## config.mk

```make
export PLATFORM = ihp-sg13g2
export DESIGN_NAME = axis_rr_arbiter
export DESIGN_NICKNAME = d
export VERILOG_FILES = /design/src/rtl/axis_rr_arbiter.sv
export SDC_FILE = /design/constraint.sdc
export NUM_CORES = 1
export LEC_CHECK = 0
export BUFFER_PORTS_ARGS = -buffer_cell sg13g2_buf_4
export CAP_MARGIN = 25
export CELL_PAD_IN_SITES_DETAIL_PLACEMENT = 2
export CELL_PAD_IN_SITES_GLOBAL_PLACEMENT = 2
export CORE_UTILIZATION = 31
export DETAILED_ROUTE_END_ITERATION = 12
export PLACE_DENSITY = 0.93
export SYNTH_ARGS = -nofsm -noshare
export SYNTH_HDL_FRONTEND = slang
export SYNTH_SLANG_ARGS = --single-unit
```

## constraint.sdc

```tcl
create_clock -name axis_aclk -period 2.6 [get_ports axis_aclk]
set_input_delay 0.39 -clock axis_aclk [delete_from_list [all_inputs] [get_ports axis_aclk]]
set_output_delay 0.39 -clock axis_aclk [all_outputs]
set_load 0.01 [all_outputs]
```

## src/rtl/axis_rr_arbiter.sv

```systemverilog
// axis_rr_arbiter
// Merges NUM_PORTS AXI-Stream slave inputs onto one registered master output.
// A grant is taken in IDLE, held in BUSY for a whole packet (or a single beat
// when LOCK_PACKET is 0), and the source index travels with each beat on
// m_axis_tid. Arbitration is round-robin (ARB_MODE 0) or fixed priority with
// the lowest index winning (ARB_MODE 1).
module axis_rr_arbiter #(
    parameter int NUM_PORTS   = 4,
    parameter int DATA_WIDTH  = 32,
    parameter int ARB_MODE    = 0,
    parameter int LOCK_PACKET = 1,
    localparam int IDW        = (NUM_PORTS > 1) ? $clog2(NUM_PORTS) : 1
) (
    input  logic                            axis_aclk,
    input  logic                            axis_areset,
    input  logic [NUM_PORTS*DATA_WIDTH-1:0] s_axis_tdata,
    input  logic [NUM_PORTS-1:0]            s_axis_tvalid,
    output logic [NUM_PORTS-1:0]            s_axis_tready,
    input  logic [NUM_PORTS-1:0]            s_axis_tlast,
    output logic [DATA_WIDTH-1:0]           m_axis_tdata,
    output logic                            m_axis_tvalid,
    input  logic                            m_axis_tready,
    output logic                            m_axis_tlast,
    output logic [IDW-1:0]                  m_axis_tid,
    output logic                            busy
);

    // Grant FSM encoding
    localparam logic [0:0] ST_IDLE = 1'b0;
    localparam logic [0:0] ST_BUSY = 1'b1;

    // After reset the pointer sits on the last port so port 0 is searched first
    localparam logic [IDW-1:0] LAST_PORT = IDW'(NUM_PORTS - 1);

    // Grant state
    logic [0:0]            state_q;
    logic [0:0]            state_d;
    logic [IDW-1:0]        grant_q;
    logic [IDW-1:0]        grant_d;
    logic [IDW-1:0]        last_grant_q;
    logic [IDW-1:0]        last_grant_d;

    // Output register
    logic                  m_tvalid_q;
    logic                  m_tvalid_d;
    logic                  m_tlast_q;
    logic                  m_tlast_d;
    logic [DATA_WIDTH-1:0] m_tdata_q;
    logic [DATA_WIDTH-1:0] m_tdata_d;
    logic [IDW-1:0]        m_tid_q;
    logic [IDW-1:0]        m_tid_d;

    // Arbitration search results
    logic                  hi_found_s;
    logic                  lo_found_s;
    logic [IDW-1:0]        hi_idx_s;
    logic [IDW-1:0]        lo_idx_s;
    logic [IDW-1:0]        win_idx_s;
    logic                  any_req_s;

    // Granted-port view and handshake terms
    logic                  sel_valid_s;
    logic                  sel_tlast_s;
    logic [DATA_WIDTH-1:0] sel_data_s;
    logic                  busy_s;
    logic                  out_free_s;
    logic                  accept_s;
    logic                  pkt_end_s;
    logic [NUM_PORTS-1:0]  ready_s;

    // Request search: hi pass covers ports above last_grant, lo pass covers all
    // ports, so "hi if found else lo" is the wrapped round-robin search and
    // "lo" alone is the fixed-priority search.
    always_comb begin
        hi_found_s = 1'b0;
        lo_found_s = 1'b0;
        hi_idx_s   = '0;
        lo_idx_s   = '0;
        for (int i = 0; i < NUM_PORTS; i++) begin
            hi_idx_s   = (s_axis_tvalid[i] && !hi_found_s && (i > int'(last_grant_q)))
                         ? IDW'(i) : hi_idx_s;
            hi_found_s = hi_found_s | (s_axis_tvalid[i] & (i > int'(last_grant_q)));
            lo_idx_s   = (s_axis_tvalid[i] && !lo_found_s) ? IDW'(i) : lo_idx_s;
            lo_found_s = lo_found_s | s_axis_tvalid[i];
        end
    end

    assign any_req_s = lo_found_s;
    assign win_idx_s = ((ARB_MODE == 0) && hi_found_s) ? hi_idx_s : lo_idx_s;

    // Granted-port mux built as an AND-OR tree over a one-hot compare
    always_comb begin
        sel_valid_s = 1'b0;
        sel_tlast_s = 1'b0;
        sel_data_s  = '0;
        for (int i = 0; i < NUM_PORTS; i++) begin
            sel_valid_s = sel_valid_s | ((grant_q == IDW'(i)) & s_axis_tvalid[i]);
            sel_tlast_s = sel_tlast_s | ((grant_q == IDW'(i)) & s_axis_tlast[i]);
            sel_data_s  = sel_data_s
                        | ({DATA_WIDTH{grant_q == IDW'(i)}} & s_axis_tdata[i*DATA_WIDTH +: DATA_WIDTH]);
        end
    end

    // Ready depends only on grant state and output-register space, never on tvalid
    assign busy_s     = (state_q == ST_BUSY);
    assign out_free_s = ~m_tvalid_q | m_axis_tready;

    // One-hot ready toward the granted port only
    always_comb begin
        ready_s = '0;
        for (int i = 0; i < NUM_PORTS; i++) begin
            ready_s[i] = busy_s & out_free_s & (grant_q == IDW'(i));
        end
    end

    assign accept_s  = sel_valid_s & busy_s & out_free_s;
    assign pkt_end_s = accept_s & (sel_tlast_s | (LOCK_PACKET == 0));

    // Grant FSM next state: arbitrate in IDLE, release at the end of the packet
    always_comb begin
        state_d      = state_q;
        grant_d      = grant_q;
        last_grant_d = last_grant_q;
        case (state_q)
            ST_IDLE: begin
                if (any_req_s) begin
                    state_d      = ST_BUSY;
                    grant_d      = win_idx_s;
                    last_grant_d = win_idx_s;
                end else begin
                    state_d      = ST_IDLE;
                end
            end
            ST_BUSY: begin
                if (pkt_end_s) begin
                    state_d = ST_IDLE;
                end else begin
                    state_d = ST_BUSY;
                end
            end
            default: begin
                state_d = ST_IDLE;
            end
        endcase
    end

    // Grant FSM registers
    always_ff @(posedge axis_aclk or posedge axis_areset) begin
        if (axis_areset) begin
            state_q      <= ST_IDLE;
            grant_q      <= '0;
            last_grant_q <= LAST_PORT;
        end else begin
            state_q      <= state_d;
            grant_q      <= grant_d;
            last_grant_q <= last_grant_d;
        end
    end

    // Output register next state: load on acceptance, drain when taken downstream
    always_comb begin
        m_tvalid_d = m_tvalid_q;
        m_tlast_d  = m_tlast_q;
        m_tdata_d  = m_tdata_q;
        m_tid_d    = m_tid_q;
        if (accept_s) begin
            m_tvalid_d = 1'b1;
            m_tlast_d  = sel_tlast_s;
            m_tdata_d  = sel_data_s;
            m_tid_d    = grant_q;
        end else if (m_axis_tready) begin
            m_tvalid_d = 1'b0;
        end else begin
            m_tvalid_d = m_tvalid_q;
        end
    end

    // Output registers; reset drops any in-flight beat
    always_ff @(posedge axis_aclk or posedge axis_areset) begin
        if (axis_areset) begin
            m_tvalid_q <= 1'b0;
            m_tlast_q  <= 1'b0;
            m_tdata_q  <= '0;
            m_tid_q    <= '0;
        end else begin
            m_tvalid_q <= m_tvalid_d;
            m_tlast_q  <= m_tlast_d;
            m_tdata_q  <= m_tdata_d;
            m_tid_q    <= m_tid_d;
        end
    end

    assign s_axis_tready = ready_s;
    assign m_axis_tvalid = m_tvalid_q;
    assign m_axis_tlast  = m_tlast_q;
    assign m_axis_tdata  = m_tdata_q;
    assign m_axis_tid    = m_tid_q;
    assign busy          = busy_s;

endmodule

```

==> metrics, run 1 <==
clock slew at reported path FFs=approximately 0.050 ns; worst path required time=2.72 ns; Yosys warnings=1; Place WS=0.9575 ns; DR vias/cell=5.746; clock share of power=about 8.3%; max-cap violation count=0; vias in the first global route=between 2000 and 2500; worst hold path class=reg -> reg; largest cells by area after synthesis=dfrbpq_1, mux4_1, mux2_1; synth cell count leaders=dfrbpq_1, mux2_1, mux4_1; Final Skew=roughly 0.0028 ns; status=finished clean; sequential share of power=roughly two fifths; final hold violation count=0; final setup vio count=0; Startpoint Class=flop; core region area=roughly 14000 µm²; setup bufs post-CTS=0; Worst slew margin=between 80 and 90%; WL final=approximately 14000 µm; Synth Register Bits=just over 40; num ports=180; RSZ-0062 raised after global routing=no; Pleak=487.1 nW; final RePlAce weighted congestion=about 0.57; CP Capture Type=flop; XOR/XNOR Fraction of Synth Area=0%; r2r setup slk=about 1.1 ns; actual slew at the worst max-slew pin=just under 0.4 ns; WL/cell=~40 µm; # rows=31; CP max FO=8; Max Slew Vio Count=0; CP Class=reg -> reg; number of DRC markers in iteration 0=~120; initial antenna violation count=0; switching part of the total=26.04%; count of cell types in the netlist=21; Top FF cell, synth=dfrbpq_1; clock sink count=between 40 and 50; pins over their fanout limit=0; first-pass GRT wire length=around 21000 µm; Root Driver=buf_4; Worst-Skew Late Latency=0.23 ns; Netlist Area Pre-Place=4427 µm²; Die Area=23870 µm²; largest net degree at the start of global routing=9; Combinational Power Share=between 50% and 60%; GRT Util Overall=between 8 and 9%; cell-by-cell trace of the critical path=buf_1 -> buf_1 -> mux4_1 -> mux2_1; cts-stage hold buffer count=0; CTS Buf Count=9; H-tree levels=3; nets@finish=500; area delta synth->final=62.83%; crit path DAT=1.61 ns; gr ovfl total=0; synthesized instance count=between 150 and 200; post-cts resize count=0; CTS tree=done; cell with the most instances after synthesis=dfrbpq_1; Simple-Gate Fraction of Synth Area=between 4 and 5%; Crit path largest cell delay=0.38 ns; multiplexer share of the synthesized area=a little over two fifths; setup TNS=0 ns; maximum vdd ir drop=approximately 6.1 mV; Power Density=approximately 490 nW/µm²; main combinational cell family by area after synthesis=multiplexers; clk buf depth=2; DRC viols=0; Die Y-Extent=approximately 150 µm; I/O Buffers=~180; crit path time final=~1.5 ns; internal power=2.599 mW; fmax=around 670 MHz; Period Utilization, post-route=a little under three fifths; syn nets=~300; Seq/Total Area, Yosys=between 40% and 50%; Critical-path top delay cell=buf_1; Die W=approximately 150 µm; hpwl dp=between 10000 and 15000 µm; Initial Util=about a third; switching pwr=915.5 µW; Vias=between 2000 and 2500; CP most frequent cell=buf_1; compound-gate portion of the synthesized area=3.318%; Diodes inserted=0; Antenna Nets Post-Route=0; PnR worst setup slack=1.108 ns; post-synth top area share=between 40% and 50%; largest area contributor in the netlist=dfrbpq_1; n_taps=0; share of cells above drive strength 1=between 50% and 60%; First-pass DRT Iterations=4; Avg Inst Size Synth=~27 µm²
[path summary, 6_finish.rpt]
check	startpoint	endpoint	cells after the start
max reg2reg	grant_q[1]	m_axis_tdata[0]	4
max	grant_q[1]	m_axis_tdata[0]	4
max in group asynchronous	axis_areset	m_axis_tdata[25]	5
min	m_axis_tid[1]	m_axis_tid[1]	2
min in group asynchronous	axis_areset	m_axis_tdata[18]	2
min reg2reg	m_axis_tid[1]	m_axis_tid[1]	2
[power groups by stage]
stage	Combinational, mW	Clock (mW)	Sequential (mW)
6_report	1.78	0.292	1.45
5_1_grt	1.90	0.331	1.48
4_1_cts	1.80	0.304	1.46
3_5_place_dp	1.80	0	1.46
3_3_place_gp	1.76	0	1.46
2_1_floorplan	1.09	0	1.47
[state kept, by name, summed over array words and instances, names as in the netlist]
signal	count
m_axis_tdata	32
last_grant_q	2
busy	1
m_axis_tvalid	1
m_axis_tid	2
grant_q	2
m_axis_tlast	1
[metrics by stage]
| stage | power [mW] | std cells | utilization, % | hold WS [ns] | area (µm²) |
|---|---|---|---|---|---|
| floorplan | 2.562 | 162 | - | 0.2877 | 4427 |
| global placement | 3.217 | 350 | 50.47 | 0.2784 | 7040 |
| detailed placement | 3.261 | 350 | 50.47 | 0.2821 | 7040 |
| CTS | 3.560 | 366 | 51.68 | 0.2969 | 7209 |
| global route | 3.712 | 366 | 51.68 | 0.3134 | 7209 |
| finish | 3.515 | 366 | 51.68 | 0.2932 | 7209 |
[layout by cell type (no fill, tap or decap), types with 3 or more instances in the layout]
cell,instances
buf_4,188
dfrbpq_1,41
mux4_1,34
mux2_1,34
buf_1,19
inv_1,11
nand2_1,7
a21oi_1,4
and2_1,4
o21ai_1,4
a21o_1,3
[cell families (layout without fill, tap and decap cells)]
logic type / Yosys count / in the layout
compound gates: 14 / 14
flops: 41 / 41
buf+inv: 16 / 220
mux: 68 / 68
simple gates: 23 / 23
[area by class of cell]
type	instances	area, µm²
flip-flops and latches	41	2009
clock inverters	7	38.10
repair buffers	200	2754
inverters	4	21.77
fillers	809	6741
multi-input cells	105	2255
clock buffers	9	130.6
[layer usage]
layer | routed length [µm] | GRT usage, %
Metal5 | 0 | 0
Metal3 | 5265 | 10.93
Metal4 | 15 | 0
Metal2 | 9109 | 23.84
[worst max-delay path, delay by kind of cell (launching register included)]
kind / cells / cell delay [ns]
muxes: 2 / 0.45
buffers and inverters: 2 / 0.64
DFF: 1 / 0.28
Note: power is estimated with default switching activity, not from simulation.
==> run 2: changes to the inputs <==
--- a/config.mk
+++ b/config.mk
@@ -9,9 +9,9 @@
 export CAP_MARGIN = 25
 export CELL_PAD_IN_SITES_DETAIL_PLACEMENT = 2
 export CELL_PAD_IN_SITES_GLOBAL_PLACEMENT = 2
-export CORE_UTILIZATION = 31
+export CORE_UTILIZATION = 26
 export DETAILED_ROUTE_END_ITERATION = 12
-export PLACE_DENSITY = 0.93
+export PLACE_DENSITY = 0.84
 export SYNTH_ARGS = -nofsm -noshare
 export SYNTH_HDL_FRONTEND = slang
 export SYNTH_SLANG_ARGS = --single-unit
==> constraint.sdc (replaced) <==
create_clock -name axis_aclk -period 1.35 [get_ports axis_aclk]
set_input_delay 0.2025 -clock axis_aclk [delete_from_list [all_inputs] [get_ports axis_aclk]]
set_output_delay 0.2025 -clock axis_aclk [all_outputs]
set_load 0.01 [all_outputs]
==> metrics, run 2 (same netlist as run 1, synthesis figures left out) <==
status=finished clean; cell depth of the worst setup path=4; Metal4 usage=0%; vias in the first global route=2422; Antenna Nets Post-Route=0; crit path time final=around 1.3 ns; Hold Path Stages=3; commonest non-fill, non-tap cells in the layout=buf_4, dfrbpq_1, mux4_1, mux2_1, buf_1; Period Utilization, post-route=between 90% and 100%; I/O Buffers=~180; Largest register FFs=32; Die Y-Extent=~170 µm; crit path DAT=between 1 and 1.5 ns; num ports=180; CP Capture Point=m_axis_tdata[3]; n_taps=0; Die Area=around 27000 µm²; worst hold path class=in -> reg; Power Density=929.6 nW/µm²; reg2reg start=grant_q[1]; Crit path largest cell delay=0.29 ns; DRC viols=0; Fill cells=between 1000 and 1500; register area=between 2000 and 2500 µm²; post-cts resize count=0; gr ovfl total=0; # rows=34; nets@finish=505; WL final=roughly 14000 µm; clock slew at reported path FFs=0.05 ns; pins over their fanout limit=0; DR vias/cell=between 5 and 6; CTS tree=done; Max Slew Vio Count=0; worst path required time=about 1.5 ns; Root Driver=buf_4; max-cap violation count=0; final RePlAce weighted congestion=between 0.5 and 0.6; share of cells above drive strength 1=53.64%; final setup vio count=0; area delta synth->final=64.92%; Worst-Skew Late Latency=0.22 ns; Worst slew margin=between 80% and 90%; Hold Path Origin=m_axis_tready; post-placement cell count=approximately 360; hpwl dp=between 10000 and 15000 µm; Bufs and invs on worst path=2; maximum vdd ir drop=about 10 mV; final hold violation count=0; GR Util Metal3=9.485%; initial antenna violation count=0; CP max FO=8; Multi-input gate area=2255 µm²; r2r setup slk=a little under 0.1 ns; clock sink count=41; CTS Buf Count=9; fmax=between 700 and 800 MHz; Vias=2072; Initial Util=roughly a quarter; clk buf depth=2; number of DRC markers in iteration 0=111; Startpoint Class=flop; commonest non-fill, non-tap cell in the layout=buf_4; actual slew at the worst max-slew pin=0.3819 ns; largest net degree at the start of global routing=9; cts-stage hold buffer count=0; GRT Util Overall=6.979%; Diodes inserted=0; cell-by-cell trace of the critical path=buf_4 -> buf_1 -> mux4_1 -> mux2_1; Pleak=roughly 650 nW; Die W=165.5 µm; Critical Path Source=grant_q[1]; setup bufs post-CTS=0; GRT Max-Usage Layer=Metal2; RSZ-0062 raised after global routing=no; Non-Filler Instances=around 370; First-pass DRT Iterations=4; Top Family by Delay on Critical Path=buffers and inverters; Critical-path top delay cell=mux4_1; Final Skew=just over 0.005 ns; r2r endpoint=m_axis_tdata[3]; setup TNS=0 ns; grt Metal2 use=between 10% and 20%; Worst Reg-to-Reg Cells=4; WL/cell=around 38 µm; CP Capture Type=flop; core region area=16720 µm²; first-pass GRT wire length=20380 µm; CP Class=reg -> reg; H-tree levels=3
==> run 2: changes by cell type in the layout (fill, tap and decap cells not counted), sizes merged <==
cell / delta
buf: +5
==> run 2: where the power goes <==
group	switching (mW)	internal (mW)	total, mW
combinational	1.19	2.28	3.46
sequential	0.267	2.52	2.78
clock	0.281	0.260	0.542
==> run 2: worst min-delay path by stage <==
stage | endpoint | slack (ns)
floorplan | m_axis_tid[1] | 0.29
global placement | m_axis_tid[1] | 0.28
detailed placement | m_axis_tid[1] | 0.29
CTS | m_axis_tvalid | 0.23
global route | grant_q[0] | 0.23
finish | m_axis_tvalid | 0.24
==> run 2: worst reg2reg max path, delay by kind of cell (launching register included) <==
kind,cells,stage delay [ns]
buf+inv,2,0.46
flops,1,0.28
mux,2,0.40
==> run 2: cell type report <==
| cell class | instances | share of cell area [%] |
|---|---|---|
| timing repair buffer | 205 | 38.99 |
| clock inverter | 7 | 0.5219 |
| inverter | 4 | 0.2982 |
| multi-input combinational | 105 | 30.89 |
| clock buffer | 9 | 1.789 |
| sequential | 41 | 27.51 |
==> run 2: metal layers <==
layer	wire length (µm)	share of wire (%)
Metal5	0	0
Metal4	62	0.44
Metal3	5348	38
Metal2	8558	61
==> run 2: stage by stage <==
stage	hold slack [ns]	power [mW]	instance area, µm²	setup WS, ns	utilization, %
2_1_floorplan	0.2877	4.933	4427	0.2253	-
3_3_place_gp	0.2769	6.254	7131	0.1111	42.65
3_5_place_dp	0.2865	6.330	7131	0.06045	42.65
4_1_cts	0.2269	6.896	7299	0.04835	43.66
5_1_grt	0.2286	7.187	7301	0.002562	43.67
6_report	0.2382	6.787	7301	0.09876	43.67
==> run 3: changes to the inputs <==
--- a/config.mk
+++ b/config.mk
@@ -5,12 +5,13 @@
 export SDC_FILE = /design/constraint.sdc
 export NUM_CORES = 1
 export LEC_CHECK = 0
-export BUFFER_PORTS_ARGS = -buffer_cell sg13g2_buf_4
+export BUFFER_PORTS_ARGS = -buffer_cell sg13g2_buf_2
 export CAP_MARGIN = 25
 export CELL_PAD_IN_SITES_DETAIL_PLACEMENT = 2
 export CELL_PAD_IN_SITES_GLOBAL_PLACEMENT = 2
 export CORE_UTILIZATION = 26
 export DETAILED_ROUTE_END_ITERATION = 12
+export GPL_ROUTABILITY_DRIVEN = 1
 export PLACE_DENSITY = 0.84
 export SYNTH_ARGS = -nofsm -noshare
 export SYNTH_HDL_FRONTEND = slang
==> metrics, run 3 (same netlist as run 1, synthesis figures left out) <==
clock slew at reported path FFs=roughly 0.05 ns; Vias=about 2100; CP Class=reg -> out; area delta synth->final=44.22%; setup TNS=0 ns; Antenna Nets Post-Route=0; Die Y-Extent=roughly 170 µm; core region area=16720 µm²; H-tree levels=3; Period Utilization, post-route=about nine tenths; worst hold path class=in -> reg; n_taps=0; vias in the first global route=between 2000 and 2500; commonest non-fill, non-tap cells in the layout=buf_2, dfrbpq_1, mux4_1, mux2_1, buf_1; CP Capture Type=primary output; CTS Buf Count=9; final setup vio count=0; First-pass DRT Iterations=4; Die Area=27390 µm²; post-cts resize count=0; CP max FO=8; I/O Buffers=~180; final RePlAce weighted congestion=between 0.6 and 0.7; num ports=between 150 and 200; status=finished clean; RSZ-0062 raised after global routing=no; worst path required time=between 1 and 1.5 ns; worst hold slack=between 0.2 and 0.25 ns; max-cap violation count=0; clock sink count=41; final hold violation count=0; Diodes inserted=0; Worst-Skew Late Latency=0.23 ns; commonest non-fill, non-tap cell in the layout=buf_2; cts-stage hold buffer count=0; DRC viols=0; fin util=between 30% and 40%; DR vias/cell=5.683; WL/cell=38.49 µm; crit path DAT=a little over 1 ns; hpwl dp=12560 µm; clk buf depth=2; initial antenna violation count=0; setup bufs post-CTS=0; crit path time final=between 1 and 1.5 ns; Largest register FFs=32; Pleak=~680 nW; number of DRC markers in iteration 0=82; actual slew at the worst max-slew pin=0.3171 ns; Die W=around 170 µm; largest net degree at the start of global routing=9; Startpoint Class=flop; CTS tree=done; first-pass GRT wire length=20070 µm; gr ovfl total=0; nets@finish=509; maximum vdd ir drop=~7.4 mV; Final Skew=around 0.0044 ns; Initial Util=26.48%; WL final=approximately 14000 µm; Worst slew margin=about 87%; # rows=34; Root Driver=buf_4; Power Density=~1000 nW/µm²; Max Slew Vio Count=0; GRT Util Overall=between 6 and 7%; PnR worst setup slack=~0.13 ns; Place WS=0.08112 ns; share of cells above drive strength 1=a little over half; fmax=a little over 800 MHz; pins over their fanout limit=0
==> run 3: cell types whose count changed in the layout (fill, tap and decap cells not counted), sizes merged <==
cell,previous run,this run
buf,214,218
==> run 3: layer usage <==
layer	up-vias	global-route usage [%]	routed length, µm
Metal1	1128	-	-
Metal5	-	0	0
Metal2	989	19.81	8910
Metal4	0	0	142
Metal3	14	9.198	5380
==> run 3: critical path: stages, from the launching register on <==
cell and delay, ns:
dfrbpq_1 0.22, buf_8 0.11, buf_4 0.12, inv_1 0.09
nor3_1 0.12, buf_2 0.12
==> run 3: power by group <==
part	switching [mW]	internal, mW
logic	1.24	2.01
clock network	0.299	0.261
registers	0.234	2.52
==> run 3: final cells by class <==
| class | count | area, µm² |
|---|---|---|
| clock inverters | 7 | 38.10 |
| fillers | 1115 | 10330 |
| inverters | 4 | 21.77 |
| multi-input cells | 105 | 2255 |
| repair buffers | 209 | 1931 |
| flip-flops and latches | 41 | 2009 |
| clock buffers | 9 | 130.6 |
==> run 3: worst paths after layout <==
kind	startpoint	to	slack [ns]	cells after the start
worst max-delay path	grant_q[1]	s_axis_tready[2]	0.13	5
worst min-delay path	m_axis_tready	m_axis_tvalid	0.21	3
worst max register to register	grant_q[1]	m_axis_tdata[1]	0.14	5
worst min register to register	m_axis_tid[1]	m_axis_tid[1]	0.29	2
max in group asynchronous	axis_areset	m_axis_tdata[24]	0.71	4
min in group asynchronous	axis_areset	m_axis_tdata[10]	0.32	2
==> run 3: stage by stage <==
step | power, mW | std cells | instance area (µm²)
final | 6.562 | 375 | 6385
after global routing | 6.940 | 375 | 6385
after CTS | 6.655 | 375 | 6385
after detailed placement | 6.087 | 359 | 6216
after global placement | 5.980 | 359 | 6216
after floorplan | 4.933 | 162 | 4427
